`src/rtl/uart_rx_deserializer.sv`:
```
// uart_rx_deserializer
// ---------------------------------------------------------------------------
// 8N1 UART receiver, LSB first, oversampled OVERSAMPLE times per bit from the
// raw serial pin. Everything runs on master_clock; the downstream serial
// controller does its own crossing into its system clock.
//
// Ports
//   master_clock     : sole clock
//   reset            : synchronous, active-high reset
//   RxD              : raw asynchronous serial line, idle high
//   RxD_data_ready   : one-cycle pulse, a valid byte is on RxD_data
//   RxD_data[7:0]    : last received byte, held until the next valid byte
//   RxD_idle         : line quiet for at least IDLE_BITS bit times
//   RxD_endofpacket  : one-cycle pulse when RxD_idle rises after a byte
//   RxD_frame_error  : one-cycle pulse, stop bit sampled low
// ---------------------------------------------------------------------------
module uart_rx_deserializer #(
    parameter int CLK_FREQ   = 50000000,
    parameter int BAUD       = 115200,
    parameter int OVERSAMPLE = 8,
    parameter int IDLE_BITS  = 10
) (
    input  logic       master_clock,
    input  logic       reset,
    input  logic       RxD,
    output logic       RxD_data_ready,
    output logic [7:0] RxD_data,
    output logic       RxD_idle,
    output logic       RxD_endofpacket,
    output logic       RxD_frame_error
);

    localparam int DIV_RAW = CLK_FREQ / (BAUD * OVERSAMPLE);
    localparam int DIV     = (DIV_RAW < 1) ? 1 : DIV_RAW;
    // A one-bit counter is kept even when DIV==1; it then sits at 0 and
    // the tick is permanently high.
    localparam int DIV_W   = (DIV > 1) ? $clog2(DIV) : 1;
    localparam int SMP_W   = $clog2(OVERSAMPLE);
    localparam int GAP_MAX = OVERSAMPLE * IDLE_BITS;
    localparam int GAP_W   = $clog2(GAP_MAX + 1);

    localparam logic [DIV_W-1:0] DIV_LAST = DIV_W'(DIV - 1);
    localparam logic [SMP_W-1:0] SMP_LAST = SMP_W'(OVERSAMPLE - 1);
    localparam logic [SMP_W-1:0] SMP_HALF = SMP_W'(OVERSAMPLE / 2 - 1);
    localparam logic [GAP_W-1:0] GAP_FULL = GAP_W'(GAP_MAX);
    localparam logic [GAP_W-1:0] GAP_PRE  = GAP_W'(GAP_MAX - 1);

    typedef enum logic [2:0] {
        ST_IDLE      = 3'd0,
        ST_START     = 3'd1,
        ST_DATA      = 3'd2,
        ST_STOP      = 3'd3,
        ST_WAIT_HIGH = 3'd4
    } state_t;

    logic             rx_meta_q;
    logic             rx_sync_q;
    logic [DIV_W-1:0] div_cnt_q,    div_cnt_d;
    state_t           state_q,      state_d;
    logic [SMP_W-1:0] sample_cnt_q, sample_cnt_d;
    logic [2:0]       bit_cnt_q,    bit_cnt_d;
    logic [7:0]       shift_q,      shift_d;
    logic [GAP_W-1:0] gap_cnt_q,    gap_cnt_d;
    logic             pending_q,    pending_d;
    logic [7:0]       data_q,       data_d;
    logic             ready_q,      ready_d;
    logic             idle_q,       idle_d;
    logic             eop_q,        eop_d;
    logic             ferr_q,       ferr_d;

    logic tick_s;
    logic rx_s;

    assign rx_s   = rx_sync_q;
    assign tick_s = (div_cnt_q == DIV_LAST);

    // Next-state logic: tick divider, receive FSM, gap counter and pulses.
    always_comb begin
        div_cnt_d    = div_cnt_q;
        state_d      = state_q;
        sample_cnt_d = sample_cnt_q;
        bit_cnt_d    = bit_cnt_q;
        shift_d      = shift_q;
        gap_cnt_d    = gap_cnt_q;
        pending_d    = pending_q;
        data_d       = data_q;
        ready_d      = 1'b0;
        eop_d        = 1'b0;
        ferr_d       = 1'b0;

        if (tick_s) begin
            div_cnt_d = {DIV_W{1'b0}};
        end else begin
            div_cnt_d = div_cnt_q + DIV_W'(1);
        end

        if (tick_s) begin
            case (state_q)
                ST_IDLE: begin
                    if (!rx_s) begin
                        // A start edge beats a gap that saturates on the
                        // same tick: the gap restarts and no end-of-packet.
                        state_d      = ST_START;
                        sample_cnt_d = {SMP_W{1'b0}};
                        gap_cnt_d    = {GAP_W{1'b0}};
                    end else if (gap_cnt_q != GAP_FULL) begin
                        gap_cnt_d = gap_cnt_q + GAP_W'(1);
                        if ((gap_cnt_q == GAP_PRE) && pending_q) begin
                            eop_d     = 1'b1;
                            pending_d = 1'b0;
                        end else begin
                            eop_d     = 1'b0;
                        end
                    end else begin
                        gap_cnt_d = gap_cnt_q;
                    end
                end
                ST_START: begin
                    if (sample_cnt_q == SMP_HALF) begin
                        sample_cnt_d = {SMP_W{1'b0}};
                        if (!rx_s) begin
                            state_d   = ST_DATA;
                            bit_cnt_d = 3'd0;
                        end else begin
                            // Too short to be a start bit; gap stays cleared.
                            state_d   = ST_IDLE;
                        end
                    end else begin
                        sample_cnt_d = sample_cnt_q + SMP_W'(1);
                    end
                end
                ST_DATA: begin
                    if (sample_cnt_q == SMP_LAST) begin
                        sample_cnt_d = {SMP_W{1'b0}};
                        shift_d      = {rx_s, shift_q[7:1]};
                        if (bit_cnt_q == 3'd7) begin
                            state_d   = ST_STOP;
                            bit_cnt_d = 3'd0;
                        end else begin
                            bit_cnt_d = bit_cnt_q + 3'd1;
                        end
                    end else begin
                        sample_cnt_d = sample_cnt_q + SMP_W'(1);
                    end
                end
                ST_STOP: begin
                    if (sample_cnt_q == SMP_LAST) begin
                        sample_cnt_d = {SMP_W{1'b0}};
                        if (rx_s) begin
                            data_d    = shift_q;
                            ready_d   = 1'b1;
                            pending_d = 1'b1;
                            state_d   = ST_IDLE;
                        end else begin
                            ferr_d    = 1'b1;
                            state_d   = ST_WAIT_HIGH;
                        end
                    end else begin
                        sample_cnt_d = sample_cnt_q + SMP_W'(1);
                    end
                end
                ST_WAIT_HIGH: begin
                    // A break or stuck-low line is swallowed here.
                    if (rx_s) begin
                        state_d = ST_IDLE;
                    end else begin
                        state_d = ST_WAIT_HIGH;
                    end
                end
                default: begin
                    state_d      = ST_IDLE;
                    sample_cnt_d = {SMP_W{1'b0}};
                    bit_cnt_d    = 3'd0;
                end
            endcase
        end else begin
            state_d = state_q;
        end

        // Computed from next-state values so RxD_idle rises in the same
        // cycle as RxD_endofpacket and drops as soon as a start is seen.
        idle_d = (state_d == ST_IDLE) && (gap_cnt_d == GAP_FULL);
    end

    // State registers, including the two-flop RxD synchronizer.
    always_ff @(posedge master_clock) begin
        if (reset) begin
            rx_meta_q    <= 1'b1;
            rx_sync_q    <= 1'b1;
            div_cnt_q    <= {DIV_W{1'b0}};
            state_q      <= ST_IDLE;
            sample_cnt_q <= {SMP_W{1'b0}};
            bit_cnt_q    <= 3'd0;
            shift_q      <= 8'h00;
            gap_cnt_q    <= {GAP_W{1'b0}};
            pending_q    <= 1'b0;
            data_q       <= 8'h00;
            ready_q      <= 1'b0;
            idle_q       <= 1'b1;
            eop_q        <= 1'b0;
            ferr_q       <= 1'b0;
        end else begin
            rx_meta_q    <= RxD;
            rx_sync_q    <= rx_meta_q;
            div_cnt_q    <= div_cnt_d;
            state_q      <= state_d;
            sample_cnt_q <= sample_cnt_d;
            bit_cnt_q    <= bit_cnt_d;
            shift_q      <= shift_d;
            gap_cnt_q    <= gap_cnt_d;
            pending_q    <= pending_d;
            data_q       <= data_d;
            ready_q      <= ready_d;
            idle_q       <= idle_d;
            eop_q        <= eop_d;
            ferr_q       <= ferr_d;
        end
    end

    assign RxD_data_ready  = ready_q;
    assign RxD_data        = data_q;
    assign RxD_idle        = idle_q;
    assign RxD_endofpacket = eop_q;
    assign RxD_frame_error = ferr_q;

endmodule

```
`config.mk`:
```
export PLATFORM = asap7
export DESIGN_NAME = uart_rx_deserializer
export DESIGN_NICKNAME = d
export VERILOG_FILES = /design/src/rtl/uart_rx_deserializer.sv
export SDC_FILE = /design/constraint.sdc
export NUM_CORES = 1
export LEC_CHECK = 0
export BUFFER_PORTS_ARGS = -buffer_cell BUFx2_ASAP7_75t_R
export CAP_MARGIN = 0
export CORE_AREA = 1 1 10.5 10.7
export CORNER = TC
export DETAILED_ROUTE_END_ITERATION = 16
export DIE_AREA = 0 0 11.5 11.7
export GPL_ROUTABILITY_DRIVEN = 0
export PLACE_DENSITY_LB_ADDON = 0.25
export SETUP_SLACK_MARGIN = 30.0
export SYNTH_ARGS = -nofsm -noshare
export SYNTH_HDL_FRONTEND = slang
export SYNTH_SLANG_ARGS = --single-unit
```
`constraint.sdc`:
```
# times in ps, capacitances in fF
create_clock -name master_clock -period 800 [get_ports master_clock]
set_input_delay 120 -clock master_clock [delete_from_list [all_inputs] [get_ports master_clock]]
set_output_delay 120 -clock master_clock [all_outputs]
set_load 2 [all_outputs]
```
==> results of run 1 <==
## path summary, 6_finish.rpt
check	slack (ps)	start	endpoint	cells after the start
hold / removal	45	rx_meta_q	rx_s	1
setup reg to reg	427	div_cnt_q[2]	pending_q	6
hold reg to reg	45	rx_meta_q	rx_s	1
setup / recovery	427	div_cnt_q[2]	pending_q	6
## where the power goes
part           switching, uW  internal (uW)  total, uW
Clock                   21.1           12.2       33.3
Combinational           1.78           1.30       3.11
Sequential             0.856           66.5       67.3
## flip-flops by register name, indices dropped and copies added (netlist names), 3 cells and up
name,cells
div_cnt_q,6
sample_cnt_q,3
bit_cnt_q,3
shift_q,8
gap_cnt_q,7
state_q,3
RxD_data,8
## cell usage in the layout (no fill, tap or decap), types with 3 or more instances in the layout
cell type and instances:
DFFHQNx1 45, INVx1 45, NAND2x1 28, OA211x2 22, BUFx2 19, NOR2x1 14, AND3x1 10, OR3x1 9
OA21x2 9, AND2x2 7, AND5x1 6, AO21x1 5, OR2x2 4, OR5x1 4, OR4x1 4, OA22x2 4
AOI21x1 3
## worst register-to-register path, stage delays in order, from the launching register on
cell and delay (ps):
DFFHQNx1 72, OR2x2 32, OR5x1 78, OR4x1 109, AOI22x1 40, OA21x2 32
NOR2x2 10
## metal layers
layer  track usage [%]  vias to the layer above  share of wire [%]  wire length, um
M1                   -                      872                  -                -
M7                   0                        -                  0                0
M2               11.24                     1109                 44              224
M5               1.641                        0                2.3               12
M6                   0                        0                  0                0
M4               1.176                       13                4.7               24
M3               9.379                       65                 49              251
## kinds of logic after synthesis
group,synth area share (%)
flip-flops,40.91
XOR/XNOR,1.000
AO/OA/AOI/OAI,20.59
AND/OR/NAND/NOR,26.77
buffers and inverters,10.73
## area by class of cell
class | count | area [sq um]
Tap cell | 70 | 2.041
Fill cell | 447 | 55.00
Clock inverter | 1 | 0.07290
Multi-Input combinational cell | 149 | 15.51
Clock buffer | 6 | 0.5686
Timing Repair Buffer | 14 | 1.021
Inverter | 45 | 1.968
Sequential cell | 45 | 13.12
## per-stage QoR
step | area [sq um] | setup WS, ps | utilization [%] | power, uW | hold WS (ps)
4_1_cts | 34.31 | 427.5 | 38.42 | 104.5 | 45.11
3_5_place_dp | 33.67 | 434.5 | 37.70 | 73.55 | 46.68
2_1_floorplan | 32.08 | 495.0 | - | 73.17 | 45.68
3_3_place_gp | 33.67 | 439.5 | 37.70 | 73.48 | 45.97
5_1_grt | 34.31 | 412.8 | 38.42 | 106.6 | 46.48
6_report | 34.31 | 427.2 | 38.42 | 103.7 | 44.87
==> impl_results.md, run 1 <==
- Post-CTS Setup Inserts: 0
- Final Hold Vio Count: 0
- Avg WL per Cell: roughly 1.6 um
- DP HPWL: roughly 350 um
- Fin crit period: ~370 ps
- DRT Pass-1 Iters: 4
- Top cells by area, synth: DFFHQNx1 (41%), OA211x2 (8.0%), NAND2x1 (7.6%), INVx1 (6.1%), NOR2x1 (3.8%)
- Clock root buffer: BUFx2
- Crit path DAT: ~430 ps
- Critical path, cell by cell: OR2x2 -> OR5x1 -> OR4x1 -> AOI22x1 -> OA21x2 -> NOR2x2
- Post-synth net total: between 200 and 300
- # rows: 35
- Num CTS Buffers: 5
- Area leader, netlist: DFFHQNx1
- Fmax: between 2000 and 3000 MHz
- Total grt overflow: 0
- Worst-Margin Slew: around 170 ps
- Crit path max-delay family: simple AND/OR/NAND/NOR gates
- CP Class: reg2reg
- Vias post-DR: 2059
- CP startpoint kind: flop
- CTS tree: built
- Non-Filler Instances: 330
- Chip Height: 11.70 um
- Worst VDD drop: 842.1 uV
- Run status: finished, final reports clean
- Post-synth top cells: DFFHQNx1 (45), INVx1 (45), NAND2x1 (28)
- Syn Std Cell Area: ~32 sq um
- Die X: roughly 12 um
- Fraction of layout cells with a size suffix above 1: between 20% and 30%
- Yosys top cell area share: between 40% and 50%
- Critical path peak fanout: 19
- Cell leakage power: 0.03116 uW
- Yosys Warn Count: 1
- Buf/Inv on CP: 0
- Main synth FF type: DFFHQNx1
- Vias per cell: just over 6
- Clock sink total: 45
- CORE AREA: approximately 90 sq um
- Syn Inst Count: around 250
- Layout Nets: about 260
- Final Setup Violations: 0
- Vias in the first global route: 1958
- Syn Area/Cell: around 0.13 sq um
- Deepest clock path buffer count: 2
- Final critical-path share of the clock period: a little under half
- Port Buf Inserts: 14
- H-tree depth: 2
- Area Growth Syn to Fin: 6.954%
- PwrDens: 3023 nW/um^2
- Cts hold-fix bufs: 0
- Worst hold path type: reg2reg
- RSZ-0062 raised after global routing: false
- CP peak stage delay: around 110 ps
- Final Max Slew Viols: 0
- Max cap viols: 0
- Die area: between 100 and 150 sq um
- Setup TNS: 0 ps
- Starting Density: 35.92%
- Seq/Total Area, Yosys: between 40% and 50%
- Crit end category: flop
- Pin count of the biggest net entering global routing: 27
- First-pass GRT wire length: ~860 um
- Worst-skew pair later-pin latency: between 50 and 60 ps
- WP data required: about 850 ps
- Relative slew slack: 48.28%
- First DRT Iteration DRCs: between 70 and 80
- Post-synthesis register bit count: between 40 and 50
- Total track usage: about 4.8%
- FFs w/ async S/R, synth: 0%
- Slowest CP cell: OR4x1
- Post-synth cell types: 33
- Placed cells: 323
- Final WL: 513 um
- Post-cts sizing count: 0
- IO Count: 15
- Clock-pin slew on the worst setup and hold paths: around 38 ps
- Antenna diode count: 0
- # DRC: 0
- Final Skew: between 5 and 6 ps
- Post-route antenna net violation count: 0
(Power assumes the default switching activity.)
==> run 2: changes to the inputs <==
--- a/config.mk
+++ b/config.mk
@@ -5,12 +5,13 @@
 export SDC_FILE = /design/constraint.sdc
 export NUM_CORES = 1
 export LEC_CHECK = 0
+export ABC_AREA = 1
 export BUFFER_PORTS_ARGS = -buffer_cell BUFx2_ASAP7_75t_R
 export CAP_MARGIN = 0
-export CORE_AREA = 1 1 10.5 10.7
+export CORE_AREA = 1 1 11.1 11.3
 export CORNER = TC
 export DETAILED_ROUTE_END_ITERATION = 16
-export DIE_AREA = 0 0 11.5 11.7
+export DIE_AREA = 0 0 12.1 12.3
 export GPL_ROUTABILITY_DRIVEN = 0
 export PLACE_DENSITY_LB_ADDON = 0.25
 export SETUP_SLACK_MARGIN = 30.0
==> constraint.sdc (replaced) <==
# times in ps, capacitances in fF
create_clock -name master_clock -period 330 [get_ports master_clock]
set_input_delay 49.5 -clock master_clock [delete_from_list [all_inputs] [get_ports master_clock]]
set_output_delay 49.5 -clock master_clock [all_outputs]
set_load 2 [all_outputs]
==> run 2 against run 1 <==
Area after synthesis increased by 15%. Cell count is 17% higher. Combinational power rose to 3.5 times the previous value. Largest power group unchanged. Global-route usage down 0.058 points. Clock skew grew 0.83 ps. Routed wire length increased by 6.0%. Non-clock buffer count is 3 higher.
==> impl_results.md, run 2 <==
- Final WL: 544 um
- Seq/Total Area, Yosys: a little over a third
- Deepest clock path buffer count: 2
- CP Class: reg2reg
- Post-synthesis register bit count: 45
- Total track usage: roughly 4.7%
- Final critical-path share of the clock period: 86.66%
- Post-synthesis xor/xnor area fraction: less than 1%
- Starting Density: a little under two fifths
- Final Max Slew Viols: 0
- Vias per cell: between 5 and 6
- Syn Area/Cell: roughly 0.12 sq um
- RSZ-0062 raised after global routing: false
- Buf/Inv on CP: 1
- H-tree depth: 2
- Post-route antenna net violation count: 0
- Cell leakage power: approximately 0.038 uW
- CP peak stage delay: approximately 80 ps
- M4 GRT Util: under 10%
- # rows: 37
- Post-synth top cells: INVx1 (47), DFFHQNx1 (45), NAND2x1 (42)
- First DRT Iteration DRCs: 47
- Worst hold path type: in2reg
- Max cap viols: 0
- Worst-Margin Slew: roughly 90 ps
- Top-count cell post-synth: INVx1
- IO Count: 15
- Fraction of layout cells with a size suffix above 1: a little over a quarter
- Area Growth Syn to Fin: 8.212%
- Slowest CP cell: DFFHQNx1
- M2 Usage GRT: a little under an eighth
- Pin count of the biggest net entering global routing: 23
- Most common cell after layout, fill and taps aside: INVx1
- Final Hold Vio Count: 0
- # DRC: 0
- Crit path DAT: between 300 and 400 ps
- Num CTS Buffers: 5
- CTS tree: built
- Syn Inst Count: about 300
- Most frequent cells in the layout: INVx1 (47), DFFHQNx1 (45), NAND2x1 (42)
- Adder-cell area share of the yosys netlist: 0%
- Die area: approximately 150 sq um
- First-pass GRT wire length: between 900 and 1000 um
- WP data required: 371 ps
- Grt peak-use layer: M2
- Dpl ws: between 50 and 60 ps
- Port Buf Inserts: 14
- Antenna diode count: 0
- Clock root buffer: BUFx2
- Yosys Warn Count: 1
- Fin crit period: between 200 and 300 ps
- Clock-pin slew on the worst setup and hold paths: 44 ps
- PwrDens: roughly 7000 nW/um^2
- Crit path depth: 6
- Relative slew slack: a little under three quarters
- DRT Pass-1 Iters: 3
- Hold Crit Depth: 2
- Final Setup Violations: 0
- Vias post-DR: roughly 2300
- Compound-gate portion of the synthesized area: a little under a fifth
- Post-synth net total: approximately 300
- Simple-gate area share of the yosys netlist: about a third
- Reg2reg path depth: 6
- Setup TNS: 0 ps
- Worst Setup Slack, final: 44.03 ps
- Clock sink total: between 40 and 50
- Die X: between 10 and 15 um
- Final Skew: approximately 6.6 ps
- Yosys top cell area share: a little over a third
- Layout Nets: around 310
- Worst VDD drop: between 2000 and 3000 uV
- Avg WL per Cell: between 1 and 1.5 um
- Critical path, cell by cell: INVx2 -> NAND2x1 -> NOR3x2 -> OA211x2 -> AO21x1 -> AOI21x1
- Top cells by area, synth: DFFHQNx1 (36%), NAND2x1 (9.9%), NOR2x1 (6.2%), OA211x2 (5.7%), INVx1 (5.6%)
- Area leader, netlist: DFFHQNx1
- Main synth FF type: DFFHQNx1
- Largest family of logic cells by synthesized area: simple AND/OR/NAND/NOR gates
- FFs w/ async S/R, synth: 0%
- GR Util M3: between 8 and 9%
- Chip Height: 12.30 um
- CORE AREA: 100.3 sq um
- Run status: finished, final reports clean
- Post-CTS Setup Inserts: 0
- DP HPWL: between 400 and 500 um
- Cts hold-fix bufs: 0
- Critical path peak fanout: 17
- Syn Std Cell Area: 36.93 sq um
- Crit path max-delay family: compound AO/OA/AOI/OAI gates
- Post-cts sizing count: 0
- Fmax: about 3500 MHz
- CP startpoint kind: flop
- Crit end category: flop
- Worst-skew pair later-pin latency: 58 ps
- Total grt overflow: 0
- Vias in the first global route: around 2100
- Post-synth cell types: 32
## run 2: power by group
group / internal, uW / switching [uW] / leakage (uW)
logic: 3.56 / 7.32 / 0.0267
registers: 161 / 1.59 / 0.00987
clock network: 48.8 / 57.4 / 0.00126
## run 2: path summary, 6_finish.rpt
path	startpoint	to	slack, ps
worst min-delay path	RxD	rx_meta_q	7
worst min register to register	rx_meta_q	rx_s	45
worst max register to register	div_cnt_q[0]	pending_q	44
worst max-delay path	div_cnt_q[0]	pending_q	44
## run 2: cell type report
class / count / area [sq um]
fill: 488 / 60.38
multi-input combinational: 186 / 19.79
sequential: 45 / 13.12
inverter: 55 / 2.639
tap: 74 / 2.158
timing repair buffer: 17 / 1.283
clock buffer: 6 / 0.8019
clock inverter: 2 / 0.1750
## run 2: logic make-up (layout without fill, tap and decap cells)
group | after synthesis | after routing
buf+inv | 67 | 80
simple gates | 122 | 122
xor+xnor | 1 | 1
compound gates | 63 | 63
flops | 45 | 45
## run 2: per-layer routing
layer	share of wire, %	wire (um)
M2	46	250
M3	46	249
M4	6.6	36
M5	1.5	8
M6	0	0
M7	0	0
## run 2: through the flow
step                      hold WS (ps)  area, sq um  util, %  cells  power (uW)
after floorplan                  45.68        36.93        -    298       179.5
after global routing             2.486        39.96    39.83    385       288.0
after CTS                        4.458        39.96    39.83    385       282.5
after global placement           46.15        38.99    38.86    377       181.0
after detailed placement         47.05        38.99    38.86    377       181.0
final                            6.719        39.96    39.83    385       279.5
## run 2: worst reg2reg max path, stage by stage, from the launching register on
cell      delay (ps)
DFFHQNx1          80
INVx2             19
NAND2x1           22
NOR3x2            46
OA211x2           66
AO21x1            25
AOI21x1           12
